==> src/rtl/pipeline_hazard_ctrl.sv <==
// -----------------------------------------------------------------------------
// pipeline_hazard_ctrl
//
// Sequencing controller for a classic 5-stage pipeline (IF, ID, EX, MEM, WB).
// Drives the load enables and flush controls of the IF/ID, ID/EX, EX/MEM and
// MEM/WB registers and the PC.
//   * Detects load-use hazards and inserts a bubble into ID/EX.
//   * Flushes IF/ID and ID/EX when a branch/jump resolves taken in EX.
//   * Freezes the entire pipeline while data memory has not completed.
//   * Runs a fixed-length drain sequence after reset release.
// The register enables also serve as clock-gate enables, so an enable of 0
// must really mean "this register does not change".
//
// Parameters
//   INIT_CYCLES  cycles after reset release with PC held and IF/ID, ID/EX
//                flushed (must be >= 1)
//   MEM_TIMEOUT  consecutive frozen cycles that set mem_timeout
//   CNT_W        width of the saturating performance counters
//
// Ports
//   clk          in   1      clock, all state updates on the rising edge
//   reset_n      in   1      asynchronous, active-low reset
//   id_rs1       in   5      rs1 of the instruction in ID
//   id_rs2       in   5      rs2 of the instruction in ID
//   id_use_rs1   in   1      ID instruction reads rs1
//   id_use_rs2   in   1      ID instruction reads rs2
//   ex_rd        in   5      rd of the instruction in EX
//   ex_mem_read  in   1      EX instruction is a load
//   ex_br_taken  in   1      branch/jump resolved taken in EX this cycle
//   dmem_req     in   1      MEM stage is accessing data memory this cycle
//   dmem_ready   in   1      data memory completes the access this cycle
//   pc_en        out  1      PC update enable
//   if_id_en     out  1      IF/ID load enable
//   if_id_flush  out  1      IF/ID loads a NOP at the next edge
//   id_ex_en     out  1      ID/EX load enable
//   id_ex_flush  out  1      ID/EX loads a bubble at the next edge
//   ex_mem_en    out  1      EX/MEM load enable
//   mem_wb_en    out  1      MEM/WB load enable
//   stall_cnt    out  CNT_W  cycles with pc_en=0 outside INIT, saturating
//   flush_cnt    out  CNT_W  taken-branch flush events, saturating
//   mem_timeout  out  1      sticky: memory freeze lasted MEM_TIMEOUT cycles
// -----------------------------------------------------------------------------
module pipeline_hazard_ctrl #(
  parameter int INIT_CYCLES = 4,
  parameter int MEM_TIMEOUT = 64,
  parameter int CNT_W       = 16
) (
  input  logic             clk,
  input  logic             reset_n,
  input  logic [4:0]       id_rs1,
  input  logic [4:0]       id_rs2,
  input  logic             id_use_rs1,
  input  logic             id_use_rs2,
  input  logic [4:0]       ex_rd,
  input  logic             ex_mem_read,
  input  logic             ex_br_taken,
  input  logic             dmem_req,
  input  logic             dmem_ready,
  output logic             pc_en,
  output logic             if_id_en,
  output logic             if_id_flush,
  output logic             id_ex_en,
  output logic             id_ex_flush,
  output logic             ex_mem_en,
  output logic             mem_wb_en,
  output logic [CNT_W-1:0] stall_cnt,
  output logic [CNT_W-1:0] flush_cnt,
  output logic             mem_timeout
);

  // init_cnt only has to reach INIT_CYCLES-1.
  localparam int INIT_W = (INIT_CYCLES > 1) ? $clog2(INIT_CYCLES) : 1;
  localparam logic [INIT_W-1:0] INIT_LAST = INIT_W'(INIT_CYCLES - 1);

  // wait_cnt saturates at MEM_TIMEOUT, so it needs to hold that value.
  localparam int WAIT_W = $clog2(MEM_TIMEOUT + 1);
  localparam logic [WAIT_W-1:0] WAIT_LIMIT = WAIT_W'(MEM_TIMEOUT);

  typedef enum logic [1:0] {
    ST_INIT     = 2'd0,
    ST_RUN      = 2'd1,
    ST_MEM_WAIT = 2'd2
  } state_e;

  state_e            state_q, state_d;
  logic [INIT_W-1:0] init_cnt_q, init_cnt_d;
  logic [WAIT_W-1:0] wait_cnt_q, wait_cnt_d;
  logic [CNT_W-1:0]  stall_cnt_q, stall_cnt_d;
  logic [CNT_W-1:0]  flush_cnt_q, flush_cnt_d;
  logic              mem_timeout_q, mem_timeout_d;

  // ---------------------------------------------------------------------------
  // Hazard decode
  // ---------------------------------------------------------------------------
  logic            freeze;
  logic            load_use;
  logic            active;
  logic [1:0][4:0] src_reg;
  logic [1:0]      src_use;
  logic [1:0]      src_hit;

  assign src_reg[0] = id_rs1;
  assign src_reg[1] = id_rs2;
  assign src_use[0] = id_use_rs1;
  assign src_use[1] = id_use_rs2;

  // One comparator per ID source operand against the load destination.
  genvar gi;
  generate
    for (gi = 0; gi < 2; gi++) begin : g_src
      assign src_hit[gi] = src_use[gi] & (src_reg[gi] == ex_rd);
    end
  endgenerate

  // x0 is hardwired to zero, so a load targeting it never creates a hazard.
  assign load_use = ex_mem_read & (ex_rd != 5'd0) & (|src_hit);

  // A ready without a request is meaningless and must not release anything.
  assign freeze = dmem_req & ~dmem_ready;

  // RUN and MEM_WAIT share the same priority evaluation.
  assign active = (state_q == ST_RUN) || (state_q == ST_MEM_WAIT);

  // ---------------------------------------------------------------------------
  // State register and bookkeeping registers
  // ---------------------------------------------------------------------------
  always_ff @(posedge clk or negedge reset_n) begin
    if (!reset_n) begin
      state_q       <= ST_INIT;
      init_cnt_q    <= '0;
      wait_cnt_q    <= '0;
      stall_cnt_q   <= '0;
      flush_cnt_q   <= '0;
      mem_timeout_q <= 1'b0;
    end else begin
      state_q       <= state_d;
      init_cnt_q    <= init_cnt_d;
      wait_cnt_q    <= wait_cnt_d;
      stall_cnt_q   <= stall_cnt_d;
      flush_cnt_q   <= flush_cnt_d;
      mem_timeout_q <= mem_timeout_d;
    end
  end

  // ---------------------------------------------------------------------------
  // Next-state logic
  // ---------------------------------------------------------------------------
  always_comb begin
    state_d    = state_q;
    init_cnt_d = '0;
    case (state_q)
      ST_INIT: begin
        if (init_cnt_q == INIT_LAST) begin
          state_d = ST_RUN;
        end else begin
          init_cnt_d = init_cnt_q + 1'b1;
        end
      end
      ST_RUN, ST_MEM_WAIT: begin
        // A taken branch seen during a freeze is simply re-evaluated once the
        // memory releases, because EX is held and still presents it.
        state_d = freeze ? ST_MEM_WAIT : ST_RUN;
      end
      default: begin
        state_d = ST_INIT;
      end
    endcase
  end

  // ---------------------------------------------------------------------------
  // Output logic (Mealy: state plus current inputs)
  // ---------------------------------------------------------------------------
  always_comb begin
    // Drain values: PC held, front end flushed, back end allowed to empty.
    pc_en       = 1'b0;
    if_id_en    = 1'b1;
    if_id_flush = 1'b1;
    id_ex_en    = 1'b1;
    id_ex_flush = 1'b1;
    ex_mem_en   = 1'b1;
    mem_wb_en   = 1'b1;
    case (state_q)
      ST_RUN, ST_MEM_WAIT: begin
        if (freeze) begin
          pc_en       = 1'b0;
          if_id_en    = 1'b0;
          if_id_flush = 1'b0;
          id_ex_en    = 1'b0;
          id_ex_flush = 1'b0;
          ex_mem_en   = 1'b0;
          mem_wb_en   = 1'b0;
        end else if (ex_br_taken) begin
          // The ID instruction is squashed, so any hazard it has is moot.
          pc_en       = 1'b1;
          if_id_en    = 1'b1;
          if_id_flush = 1'b1;
          id_ex_en    = 1'b1;
          id_ex_flush = 1'b1;
          ex_mem_en   = 1'b1;
          mem_wb_en   = 1'b1;
        end else if (load_use) begin
          // Hold PC and IF/ID, let the load advance, bubble into EX.
          pc_en       = 1'b0;
          if_id_en    = 1'b0;
          if_id_flush = 1'b0;
          id_ex_en    = 1'b1;
          id_ex_flush = 1'b1;
          ex_mem_en   = 1'b1;
          mem_wb_en   = 1'b1;
        end else begin
          pc_en       = 1'b1;
          if_id_en    = 1'b1;
          if_id_flush = 1'b0;
          id_ex_en    = 1'b1;
          id_ex_flush = 1'b0;
          ex_mem_en   = 1'b1;
          mem_wb_en   = 1'b1;
        end
      end
      default: begin
      end
    endcase
  end

  // ---------------------------------------------------------------------------
  // Counters and timeout flag
  // ---------------------------------------------------------------------------
  always_comb begin
    stall_cnt_d   = stall_cnt_q;
    flush_cnt_d   = flush_cnt_q;
    wait_cnt_d    = '0;
    mem_timeout_d = mem_timeout_q;

    if (active && !pc_en && (stall_cnt_q != {CNT_W{1'b1}})) begin
      stall_cnt_d = stall_cnt_q + 1'b1;
    end

    if (active && !freeze && ex_br_taken && (flush_cnt_q != {CNT_W{1'b1}})) begin
      flush_cnt_d = flush_cnt_q + 1'b1;
    end

    // wait_cnt counts every frozen edge of the current freeze, including the
    // RUN cycle that enters MEM_WAIT, so it equals the number of frozen edges
    // seen so far. Any non-frozen active cycle leaves MEM_WAIT and clears it.
    if (active && freeze) begin
      wait_cnt_d = (wait_cnt_q == WAIT_LIMIT) ? wait_cnt_q : wait_cnt_q + 1'b1;
      if (wait_cnt_d == WAIT_LIMIT) begin
        mem_timeout_d = 1'b1;
      end
    end
  end

  assign stall_cnt   = stall_cnt_q;
  assign flush_cnt   = flush_cnt_q;
  assign mem_timeout = mem_timeout_q;

endmodule

==> config.mk <==
export PLATFORM = asap7
export DESIGN_NAME = pipeline_hazard_ctrl
export DESIGN_NICKNAME = d
export VERILOG_FILES = /design/src/rtl/pipeline_hazard_ctrl.sv
export SDC_FILE = /design/constraint.sdc
export NUM_CORES = 1
export LEC_CHECK = 0
export BUFFER_PORTS_ARGS = -buffer_cell BUFx2_ASAP7_75t_R
export CAP_MARGIN = 40
export CORE_MARGIN = 1.5
export CORE_UTILIZATION = 50
export CORNER = BC
export CTS_CLUSTER_DIAMETER = 25
export DETAILED_ROUTE_END_ITERATION = 8
export GPL_TIMING_DRIVEN = 0
export PLACE_DENSITY = 0.83
export SLEW_MARGIN = 20
export SYNTH_ARGS = -nofsm -noshare
export SYNTH_HDL_FRONTEND = slang
export SYNTH_SLANG_ARGS = --single-unit
==> constraint.sdc <==
# times in ps, capacitances in fF
create_clock -name clk -period 490 [get_ports clk]
set_input_delay 98 -clock clk [delete_from_list [all_inputs] [get_ports clk]]
set_output_delay 98 -clock clk [all_outputs]
set_load 10 [all_outputs]
# After elaboration in Yosys (flattened, before gate mapping)

Cells that the tools add are included.

Reductions and logical operators: 14
Mux-type cells: 21
Eq/ne operators: 10
$add $sub $neg: 4
Shifts and indexed selects: 0
Divide/modulo/power cells: 0
Multiply operators: 0
Order comparisons: 0
Bitwise operators: 6

Operator list:

| cell                                           | number |
|---|---|
| adder 16 x 1 -> 16 bit (second input constant) | 2 |
| != test 16 bit (second input constant)         | 2 |
| == test 7 bit (second input constant)          | 2 |
| 2-to-1 mux 1 bit                               | 14 |
| 2-to-1 mux 7 bit                               | 2 |
| == test 5 bit                                  | 2 |
| 2-to-1 mux 2 bit                               | 4 |
| adder 7 x 1 -> 7 bit (second input constant)   | 1 |
| logical AND 1 bit                              | 6 |
| bitwise AND 1 bit                              | 5 |
| nonzero test 5 bit                             | 1 |
| == test 2 bit (second input constant)          | 2 |
| case mux 2 bit (2 select lines)                | 1 |
| OR reduction 2 bit                             | 2 |
| adder 2 x 1 -> 2 bit (second input constant)   | 1 |
| == test 2 x 1 -> 1 bit (second input constant) | 1 |
| zero test 1 bit                                | 2 |
| zero test 2 bit                                | 1 |
| != test 2 bit (second input constant)          | 1 |
| AND reduction 2 bit                            | 1 |
| logical OR 1 bit                               | 1 |
| inverter 1 bit                                 | 1 |

Bits in latches: 0
Memories kept: 0
ROM bits: 0
Output and inout port bits: 40
Flip-flop bits (word level): 44
Memory bits (writable): 0
Logic and storage cells: 61

# Longest topological paths before layout

Gate-level depths: netlist of run 1.

Depth in word-level cells: 11
Mapped depth: 7

# Least setup slack after synthesis of run 1

Ideal clock, no wire load.

Path type: input to output
From: input port dmem_req
To: output port id_ex_flush
Data arrival time: 214.6 ps
Path buffers: 1
Stages on the path: 5
Setup slack: 177.4 ps
Path through: INVx1 > OA211x2 > OR2x2 > BUFx2 > AO21x1

Cells in the longest elaborated chain, start to end: 3

RTL lines:

| element            | line | source |
|---|---|---|
| start: declaration | 57   | `input logic dmem_req,` |
| bitwise AND 1 bit  | 119  | `assign freeze = dmem_req & ~dmem_ready;` |
| 2-to-1 mux 1 bit   | 184  | `if (freeze) begin` |
| 2-to-1 mux 1 bit   | 182  | `case (state_q)` |
| end: declaration   | 63   | `output logic id_ex_flush,` |

Every way passes these cells.

# Final worst setup path of run 1

From: register state_q[0]
To: output port if_id_en

Cells in the longest elaborated chain, start to end: 3

RTL lines:

| element                                                 | line | source |
|---|---|---|
| start: declaration                                      | 85   | `state_e state_q, state_d;` |
| start signal: assignment                                | 136  | `state_q <= state_d;` |
| == test 2 x 1 -> 1 bit or == test 2 bit (tied branches) | 182  |  |
| OR reduction 2 bit (*)                                  | 182  |  |
| 2-to-1 mux 1 bit (*)                                    | 182  |  |
| end: declaration                                        | 60   | `output logic if_id_en,` |

Every way passes the cells marked *; elsewhere a longest branch is shown, timed or not.

==> results of run 1 <==
==> per-layer routing <==
layer  routed length (µm)  GRT usage, %  share of wire (%)
M2                    222         11.62                 35
M3                    315         11.84                 50
M4                     52         2.212                8.3
M5                     40         2.651                6.3
M6                      0             0                  0
M7                      0             0                  0
==> how the worst max path moves through the flow <==
stage / startpoint / cells after the start / slack, ps / endpoint
2_1_floorplan: dmem_req / 5 / 177 / id_ex_flush
3_3_place_gp: ex_rd[4] / 6 / 165 / if_id_en
3_5_place_dp: ex_rd[4] / 6 / 164 / if_id_en
4_1_cts: state_q[1] / 6 / 158 / id_ex_flush
5_1_grt: state_q[0] / 5 / 148 / if_id_en
6_report: state_q[0] / 5 / 159 / if_id_en
==> final cells by class <==
type	count	area [µm²]	area share, %
Multi-Input combinational cell	144	16.50	37.37
Tie cell	44	1.925	4.358
Sequential cell	44	16.68	37.77
Timing Repair Buffer	62	4.520	10.23
Tap cell	60	1.750	3.962
Inverter	42	1.837	4.160
Clock buffer	5	0.3645	0.8254
Clock inverter	2	0.1458	0.3301
Buffer	5	0.4374	0.9904
==> registers in the layout, summed over array words and instances, names as in the netlist <==
register	cells
init_cnt_q	2
wait_cnt_q	7
mem_timeout	1
stall_cnt	16
flush_cnt	16
state_q	2
==> cell usage after synthesis (3+ instances only) <==
master	instances
XOR2x2	3
BUFx2	4
NAND2x1	6
INVx1	42
OAI21x1	8
XNOR2x1	5
AND4x1	4
DFFASRHQNx1	44
OA21x2	3
AND2x2	12
OR5x1	3
NOR2x1	9
AND3x1	11
OR3x1	12
AO21x1	5
XNOR2x2	25
AOI21x1	6
OR4x1	6
OR2x2	8
==> worst reg2reg max path, delay by kind of cell (launching register included) <==
kind,cells,stage delay [ps]
AO/OA/AOI/OAI,1,29
XOR/XNOR,1,20
flip-flops,1,59
AND/OR/NAND/NOR,4,121
==> through the flow <==
stage	power, µW	cells
after global placement	512.0	401
after detailed placement	515.8	401
after global routing	588.9	408
after floorplan	454.1	279
final	570.7	408
after CTS	573.7	408
==> power breakdown <==
part | switching (µW) | internal [µW] | total (µW)
clock | 44.1 | 16.3 | 60.4
sequential | 34.6 | 153 | 188
combinational | 207 | 115 | 322
==> cell usage in the layout, fill, tap and decap left out, types with 2 or more instances in the layout <==
master,netlist,final
AND2x2,12,12
AND3x1,11,11
AND3x2,2,2
AND4x1,4,4
AO21x1,5,5
AOI21x1,6,6
AOI22x1,2,2
BUFx2,4,71
DFFASRHQNx1,44,44
INVx1,42,42
INVx3,0,2
NAND2x1,6,6
NOR2x1,9,9
OA21x2,3,3
OAI21x1,8,8
OR2x2,8,8
OR2x4,2,2
OR3x1,12,12
OR3x4,2,2
OR4x1,6,6
OR4x2,2,2
OR5x1,3,3
TIEHIx1,1,44
XNOR2x1,5,5
XNOR2x2,25,25
XOR2x2,3,3
==> kinds of logic after synthesis <==
kind of cell,Yosys count,synth area share (%)
buffers and inverters,47,6.407
AND/OR/NAND/NOR,84,22.75
other,1,0.1232
XOR/XNOR,33,15.11
AO/OA/AOI/OAI,27,8.624
flip-flops,44,46.98
==> impl_metrics.yaml, run 1 <==
status:
  outcome: "finished, final reports clean"
worst_setup_path:
  cp_slowest_cell: "DFFASRHQNx1"
  crit_path_max_fanout: 6
  r2r_setup_slack_ps: 250
  cp.arrival_ps: 233
  regToRegStartpoint: "flush_cnt[8]"
  critical-path-max-stage-delay_ps: 56
  worst-path-buf-inv: 1
  timing.setup.critical_path_class: "flop to output pin"
  critical-path-top-delay-family: "compound AO/OA/AOI/OAI gates"
  reg2reg_depth: 6
  critical_path.endpoint_type: "output pin"
  worst_ep_required_time_ps: 392
  crit-reg2reg-capture: "flush_cnt[10]"
  worstPathCellList: "XNOR2x2 > AO21x1 > AO221x1 > NAND2x1 > BUFx2"
  cp-start-kind: "flop"
grt:
  global_route.overflow_total: 0
  grt_start_max_net_pins: 45
  grt_pass1_wl_um: 1033
  globalRouteTotalUtil_pct: 5.786
  grt_pass1_vias: 2280
power_and_ir_drop:
  cellLeakagePower_uw: 0.02475
  peakVddDrop_mv: 3.019
  power_density_nw_per_um2: 12920
routing:
  num_vias: 2377
  detail_route.vias_per_cell: 5.826
  route.final.wire_length_um: 630
  post_drt_wl_per_cell_um: 1.544
  drt-pass1-iter-count: 4
  remaining_drc_errors: 0
  postRouteAntennaNets: 0
  dr.first_iter.drc_count: 74
cts:
  cts-resized-gates: 0
  clock_sink_count: 44
  clk_pin_slew_worst_paths_ps: 30
  tritoncts: "built"
  ctsRootBufferMaster: "BUFx2"
  worstSkewPairLatency_ps: 41
  cts-hold-fix-buffers: 0
  clock_path_buffers: 2
  cts_setup_buffers: 0
  numCtsBuffers: 5
  cts.htree.levels: 2
worst_hold_path:
  whs_endpoint: "flush_cnt[15]"
  hold_path_class: "flop to flop"
  timing.hold.worst_path_depth: 1
  min-delay-start: "flush_cnt[15]"
run:
  timing.max_cap.violations: 0
timing:
  fmax_mhz: 3019
  layout_worst_path_cycle_share_pct: 67.61
  grt_setup_unrepaired: "false"
  tightest_slew_ps: 158.7
  setup_viol_count_final: 0
  worst_clock_skew_ps: 4.183
  final.setup.tns_ps: 0
  final_hold_viol_count: 0
  maxSlewViolCount: 0
  max_slew_margin_pct: 50.41
  finalCriticalPeriod_ps: 331.3
  post-route-worst-setup-slack_ps: 158.7
  fin_hold_ws_ps: 40.35
yosys:
  postSynth.asyncResetShare_pct: 100.0
  post_synthesis_cell_area_um2: 35.50
  syn_area_per_cell_um2: 0.1504
  ys_seq_elements: 44
  yosysWarningCount: 1
  synth_cells: 236
  synth.yosys.seq_area_share_pct: 46.98
  netlist.area_leader.share_pct: 46.98
  synthDistinctLibCells: 34
  synth_top_flop_cell: "DFFASRHQNx1"
  leading_post_synthesis_cells_by_cell_area: "DFFASRHQNx1 (47%), XNOR2x2 (11%), INVx1 (5.2%)"
  synth_area_leader_cell: "DFFASRHQNx1"
place:
  gp_congestion: 0.5434
  placed_area_um2: 43.65
  io_buffer_count: 62
  worst_setup_slack_after_placement_ps: 164.0
  estimated_wirelength_of_the_detail_placed_design_um: 518.5
floorplanning:
  placeable_core_area_um2: 67.80
  initial_core_util_pct: 52.37
  chipWidth_um: 11.43
  area_of_the_die_um2: 130.6
  fp.dieH_um: 11.43
  placement_rows: 30
  top_level_pins: 63
finish:
  syn2layout_area_growth_pct: 24.40
  layout.filler_cells: 347
  diodes: 0
  fin_area_um2: 44.16
  nNetsFinal: 371
  finish.utilization_pct: 65.14
  post_route_cells_drive_above_1_share_pct: 39.66
No activity file was read; power rests on OpenSTA's default activity.
==> run 2, diff against run 1 <==
ABC_AREA = 1   (was not set)
PLACE_DENSITY = 0.81   (was 0.83)
clock period = 346 ps   (was 490 ps; I/O delays follow)
==> run 2 against run 1 <==
  * Via count rose by 21%
  * Wire length rose by 21%
  * Cell area rose by 25%
  * Largest power group unchanged
  * Critical path type unchanged
  * Clock power rose by 72%
==> impl_metrics.yaml, run 2 <==
cts:
  cts.htree.levels: 2
  cts-resized-gates: 0
  cts-hold-fix-buffers: 0
  worstSkewPairLatency_ps: 42
  clk_pin_slew_worst_paths_ps: 33
  cts_setup_buffers: 0
  numCtsBuffers: 5
  clock_sink_count: 44
  tritoncts: "built"
  clock_path_buffers: 2
  ctsRootBufferMaster: "BUFx2"
timing:
  max_slew_margin_pct: 52.72
  fin_hold_ws_ps: 42.09
  final.setup.tns_ps: 0
  maxSlewViolCount: 0
  layout_worst_path_cycle_share_pct: 92.60
  worst_clock_skew_ps: 4.742
  setup_viol_count_final: 0
  finalCriticalPeriod_ps: 320.4
  final_hold_viol_count: 0
  tightest_slew_ps: 151.3
  grt_setup_unrepaired: "false"
  fmax_mhz: 3121
yosys:
  postSynth.asyncResetShare_pct: 100.0
  netlist.area_leader.share_pct: 36.38
  post_synthesis_cell_area_um2: 45.85
  yosysMostFrequentCell: "INVx1"
  leading_post_synthesis_cells_by_cell_area: "DFFASRHQNx1 (36%), NOR2x1 (7.2%), XOR2x2 (6.3%)"
  syn_area_per_cell_um2: 0.1424
  synth_area_leader_cell: "DFFASRHQNx1"
  synthDistinctLibCells: 31
  synth_top_flop_cell: "DFFASRHQNx1"
  synth_cells: 322
  ys_top_cells_by_count: "INVx1 (51), DFFASRHQNx1 (44), NOR2x1 (38)"
  synth.yosys.seq_area_share_pct: 36.38
  ys_seq_elements: 44
  yosysWarningCount: 1
finish:
  nNetsFinal: 457
  diodes: 0
  finish.utilization_pct: 60.90
  mostFrequentLayoutCell: "BUFx2"
  final_cell_mix: "BUFx2 (69), INVx1 (51), DFFASRHQNx1 (44), TIEHIx1 (44), NOR2x1 (38)"
  syn2layout_area_growth_pct: 19.97
  post_route_cells_drive_above_1_share_pct: 33.79
  layout.filler_cells: 496
grt:
  grt_pass1_vias: 2766
  global_route.overflow_total: 0
  grt_pass1_wl_um: 1323
  grt_start_max_net_pins: 45
  globalRouteTotalUtil_pct: 6.152
place:
  io_buffer_count: 62
  gp_congestion: 0.5823
  estimated_wirelength_of_the_detail_placed_design_um: 622.5
worst_setup_path:
  worstPathCellList: "XNOR2x1 > NOR2x1 > INVx1 > OAI21x1 > BUFx6f > BUFx2"
  cp.arrival_ps: 251
  timing.setup.critical_path_class: "flop to output pin"
  cp-start-kind: "flop"
  r2r_setup_slack_ps: 118
  crit_path_max_fanout: 10
  critical_path.endpoint_type: "output pin"
  critical-path-max-stage-delay_ps: 54
  worst_ep_required_time_ps: 277
  cp_slowest_cell: "DFFASRHQNx1"
routing:
  postRouteAntennaNets: 0
  post_drt_wl_per_cell_um: 1.509
  dr_wl_m4_um: 79
  detail_route.vias_per_cell: 5.681
  dr.first_iter.drc_count: 59
  wl_m3_um: 375
  drt-pass1-iter-count: 3
  route.final.wire_length_um: 762
  m2_length_um: 283
  num_vias: 2869
  remaining_drc_errors: 0
status:
  outcome: "finished, final reports clean"
floorplanning:
  placeable_core_area_um2: 90.32
  fp.dieH_um: 12.58
  initial_core_util_pct: 50.77
  chipWidth_um: 12.58
  top_level_pins: 63
  area_of_the_die_um2: 158.2
  placement_rows: 35
power_and_ir_drop:
  internal_power_uw: 550.6
  share_comb_of_total_power_pct: 63.9
  power_density_nw_per_um2: 21790
  cellLeakagePower_uw: 0.03068
  switching_share_pct: 54.07
  register_share_of_total_power_pct: 27.4
  power_frac_clock_pct: 8.7
  peakVddDrop_mv: 7.140
  switchingPower_uw: 648.2
worst_hold_path:
  hold_path_class: "flop to flop"
run:
  timing.max_cap.violations: 0
-- run 2: cell count changes in the layout (fill, tap and decap cells not counted), sizes merged, moves of 7 or more --
| cell | previous run | this run |
|---|---|---|
| OR2 | 11 | 0 |
| XOR2 | 3 | 28 |
| OR4 | 8 | 1 |
| XNOR2 | 30 | 6 |
| NOR2 | 9 | 40 |
| INV | 44 | 63 |
| OAI21 | 8 | 16 |
| NAND2 | 6 | 33 |
| OR3 | 15 | 0 |
| AOI21 | 6 | 17 |
| NOR3 | 1 | 15 |
-- run 2: final timing paths --
path / start / endpoint / depth (start not counted)
setup / recovery: state_q[0] / if_id_en / 6
max in group asynchronous: reset_n / stall_cnt[0] / 1
hold / removal: init_cnt_q[1] / init_cnt_q[1] / 1
min in group asynchronous: reset_n / stall_cnt[7] / 1
setup reg to reg: stall_cnt[1] / stall_cnt[9] / 9
hold reg to reg: init_cnt_q[1] / init_cnt_q[1] / 1
-- run 2: metrics by stage --
step                worst slack, ps  total power (µW)  cells  cell area, µm²
floorplan                     78.04             983.2    365           47.73
global placement              36.87              1096    497           54.30
detailed placement            36.67              1105    497           54.30
CTS                           24.54              1208    505           55.01
global route                  14.59              1242    505           55.01
finish                        25.62              1199    505           55.01
-- run 2: cell type report --
class / instances / area [µm²] / share of cell area, %
Sequential cell: 44 / 16.68 / 30.32
Tap cell: 70 / 2.041 / 3.711
Timing Repair Buffer: 62 / 4.520 / 8.216
Clock inverter: 2 / 0.1750 / 0.3180
Tie cell: 44 / 1.925 / 3.499
Inverter: 61 / 2.829 / 5.142
Clock buffer: 6 / 0.5395 / 0.9807
Multi-Input combinational cell: 206 / 25.05 / 45.53
Buffer: 10 / 1.254 / 2.279
-- run 2: logic make-up after synthesis --
family                 count (synthesis)  synth area share (%)
buffers and inverters                 71                 8.903
XOR/XNOR                              34                 12.31
flip-flops                            44                 36.38
AND/OR/NAND/NOR                      127                 31.41
AO/OA/AOI/OAI                         45                 10.91
other                                  1               0.09539
-- run 2: power by group through the flow --
stage	sequential, µW	clock (µW)	combinational (µW)
2_1_floorplan	328	0	655
3_5_place_dp	335	0	770
5_1_grt	334	112	796
4_1_cts	329	107	771
3_3_place_gp	332	0	763
6_report	328	104	766
-- run 2: per-layer routing --
metal | up-vias | part of all wire [%] | global-route usage, %
M1 | 1142 | - | -
M2 | 1559 | 37 | 13.34
M3 | 134 | 49 | 12.06
M4 | 34 | 10 | 2.996
M5 | 0 | 3.1 | 1.743
M6 | 0 | 0 | 0
M7 | - | 0 | 0
-- run 2: critical path, delay by kind of cell (launching register included) --
kind                      cells  cell delay, ps
buffers and inverters         3              67
DFF                           1              54
AOI/OAI and AO/OA             1              31
and+or+nand+nor               1              27
xor gates and xnor gates      1              25
==> run 3, diff against run 2 <==
CELL_PAD_IN_SITES_DETAIL_PLACEMENT = 1   (was not set)
CELL_PAD_IN_SITES_GLOBAL_PLACEMENT = 2   (was not set)
CORE_UTILIZATION = 38   (was 50)
PLACE_DENSITY = 0.89   (was 0.81)
==> run 3 against run 2 <==
  * Critical path depth unchanged
  * Via count up 1.1%
  * Sequential share of layout area down 0.22 points
  * Sequential cell count unchanged
==> impl_metrics.yaml, run 3 (synthesis results as in run 2) <==
worst_hold_path:
  min-delay-start: "init_cnt_q[1]"
  hold_path_class: "flop to flop"
  timing.hold.worst_path_depth: 1
  whs_endpoint: "init_cnt_q[1]"
floorplanning:
  top_level_pins: 63
  chipWidth_um: 13.98
  initial_core_util_pct: 38.73
  fp.dieH_um: 13.98
  area_of_the_die_um2: 195.6
  placeable_core_area_um2: 118.4
  placement_rows: 40
routing:
  route.final.wire_length_um: 846
  dr.first_iter.drc_count: 47
  post_drt_wl_per_cell_um: 1.646
  num_vias: 2900
  remaining_drc_errors: 0
  detail_route.vias_per_cell: 5.642
  postRouteAntennaNets: 0
  drt-pass1-iter-count: 3
worst_setup_path:
  regToRegStartpoint: "stall_cnt[1]"
  timing.setup.critical_path_class: "flop to output pin"
  worst_ep_required_time_ps: 277
  crit-reg2reg-capture: "stall_cnt[9]"
  cp-start-kind: "flop"
  reg2reg_depth: 9
  crit_path_max_fanout: 10
  critical_path.endpoint_type: "output pin"
  r2r_setup_slack_ps: 115
  cp.arrival_ps: 253
grt:
  grt_pass1_wl_um: 1429
  globalRouteTotalUtil_pct: 5.593
  global_route.overflow_total: 0
  grt_pass1_vias: 2986
  grt_start_max_net_pins: 45
timing:
  tightest_slew_ps: 166.2
  fmax_mhz: 3099
  layout_worst_path_cycle_share_pct: 93.25
  grt_setup_unrepaired: "false"
  setup_viol_count_final: 0
  finalCriticalPeriod_ps: 322.7
  max_slew_margin_pct: 48.05
  final.setup.tns_ps: 0
  final_hold_viol_count: 0
  worst_clock_skew_ps: 3.159
  maxSlewViolCount: 0
cts:
  cts.htree.levels: 2
  clk_pin_slew_worst_paths_ps: 20
  cts-hold-fix-buffers: 0
  tritoncts: "built"
  clock_path_buffers: 2
  clock_sink_count: 44
  cts_setup_buffers: 0
  worstSkewPairLatency_ps: 44
  cts-resized-gates: 0
  ctsRootBufferMaster: "BUFx4"
  numCtsBuffers: 5
place:
  io_buffer_count: 62
  estimated_wirelength_of_the_detail_placed_design_um: 684.1
  gp_congestion: 0.5320
  placed_cell_count: 507
power_and_ir_drop:
  switching_share_pct: 53.20
  cellLeakagePower_uw: 0.03086
  register_share_of_total_power_pct: 27.0
  switchingPower_uw: 647.8
  power_frac_clock_pct: 10.0
  internal_power_uw: 569.9
  power_density_nw_per_um2: 21970
  sum_of_internal_switching_and_leakage_power_uw: 1218
  peakVddDrop_mv: 10.49
  share_comb_of_total_power_pct: 63.0
finish:
  final_cell_mix: "BUFx2 (64), INVx1 (51), DFFASRHQNx1 (44), TIEHIx1 (44), NOR2x1 (38)"
  diodes: 0
  layout.filler_cells: 813
  syn2layout_area_growth_pct: 20.86
  post_route_cells_drive_above_1_share_pct: 33.64
  fin_cells: 514
  nNetsFinal: 457
  mostFrequentLayoutCell: "BUFx2"
run:
  timing.max_cap.violations: 0
status:
  outcome: "finished, final reports clean"
-- run 3: stage by stage --
step	worst slack, ps	hold slack (ps)	area (µm²)	utilization (%)
CTS	22.41	42.44	55.42	46.81
global route	12.22	42.78	55.42	46.81
finish	23.34	42.26	55.42	46.81
global placement	34.67	40.56	54.59	46.11
floorplan	78.04	39.37	47.73	-
detailed placement	32.21	42.33	54.59	46.11
-- run 3: worst max-delay path by stage --
stage               startpoint       end  slack, ps  cells past startpoint
floorplan             dmem_req  id_ex_en         78                      6
global placement      ex_rd[3]  if_id_en         35                     10
detailed placement    ex_rd[3]  if_id_en         32                     10
CTS                 state_q[0]  if_id_en         22                      6
global route        state_q[0]  if_id_en         12                      6
finish              state_q[0]  if_id_en         23                      6
-- run 3: cell type report --
| type | count | area [µm²] | area share [%] |
|---|---|---|---|
| plain buffers | 10 | 1.254 | 2.263 |
| clock buffers | 6 | 0.7436 | 1.342 |
| clock inverters | 1 | 0.08748 | 0.1579 |
| inverters | 61 | 2.829 | 5.104 |
| multi-input cells | 206 | 25.05 | 45.20 |
| flip-flops and latches | 44 | 16.68 | 30.10 |
| well taps | 80 | 2.333 | 4.209 |
| tie cells | 44 | 1.925 | 3.473 |
| repair buffers | 62 | 4.520 | 8.156 |
-- run 3: power by group through the flow --
| stage | registers (µW) | logic, µW | clock network, µW |
|---|---|---|---|
| 5_1_grt | 334 | 799 | 129 |
| 4_1_cts | 330 | 775 | 124 |
| 2_1_floorplan | 328 | 655 | 0 |
| 3_3_place_gp | 333 | 767 | 0 |
| 6_report | 329 | 767 | 122 |
| 3_5_place_dp | 335 | 774 | 0 |
-- run 3: critical path: stages (launching register included) --
cell         delay (ps)
DFFASRHQNx1          53
XNOR2x1              25
NOR2x1               26
INVx1                13
OAI21x1              31
BUFx6f               26
BUFx2                29
-- run 3: routing by layer --
| layer | vias up | global-route usage, % | part of all wire, % | routed length [µm] |
|---|---|---|---|---|
| M1 | 1140 | - | - | - |
| M2 | 1614 | 11.63 | 38 | 324 |
| M3 | 115 | 11.07 | 48 | 409 |
| M4 | 31 | 2.853 | 9.2 | 78 |
| M5 | 0 | 1.870 | 3.9 | 33 |
| M6 | 0 | 0 | 0 | 0 |
| M7 | - | 0 | 0 | 0 |
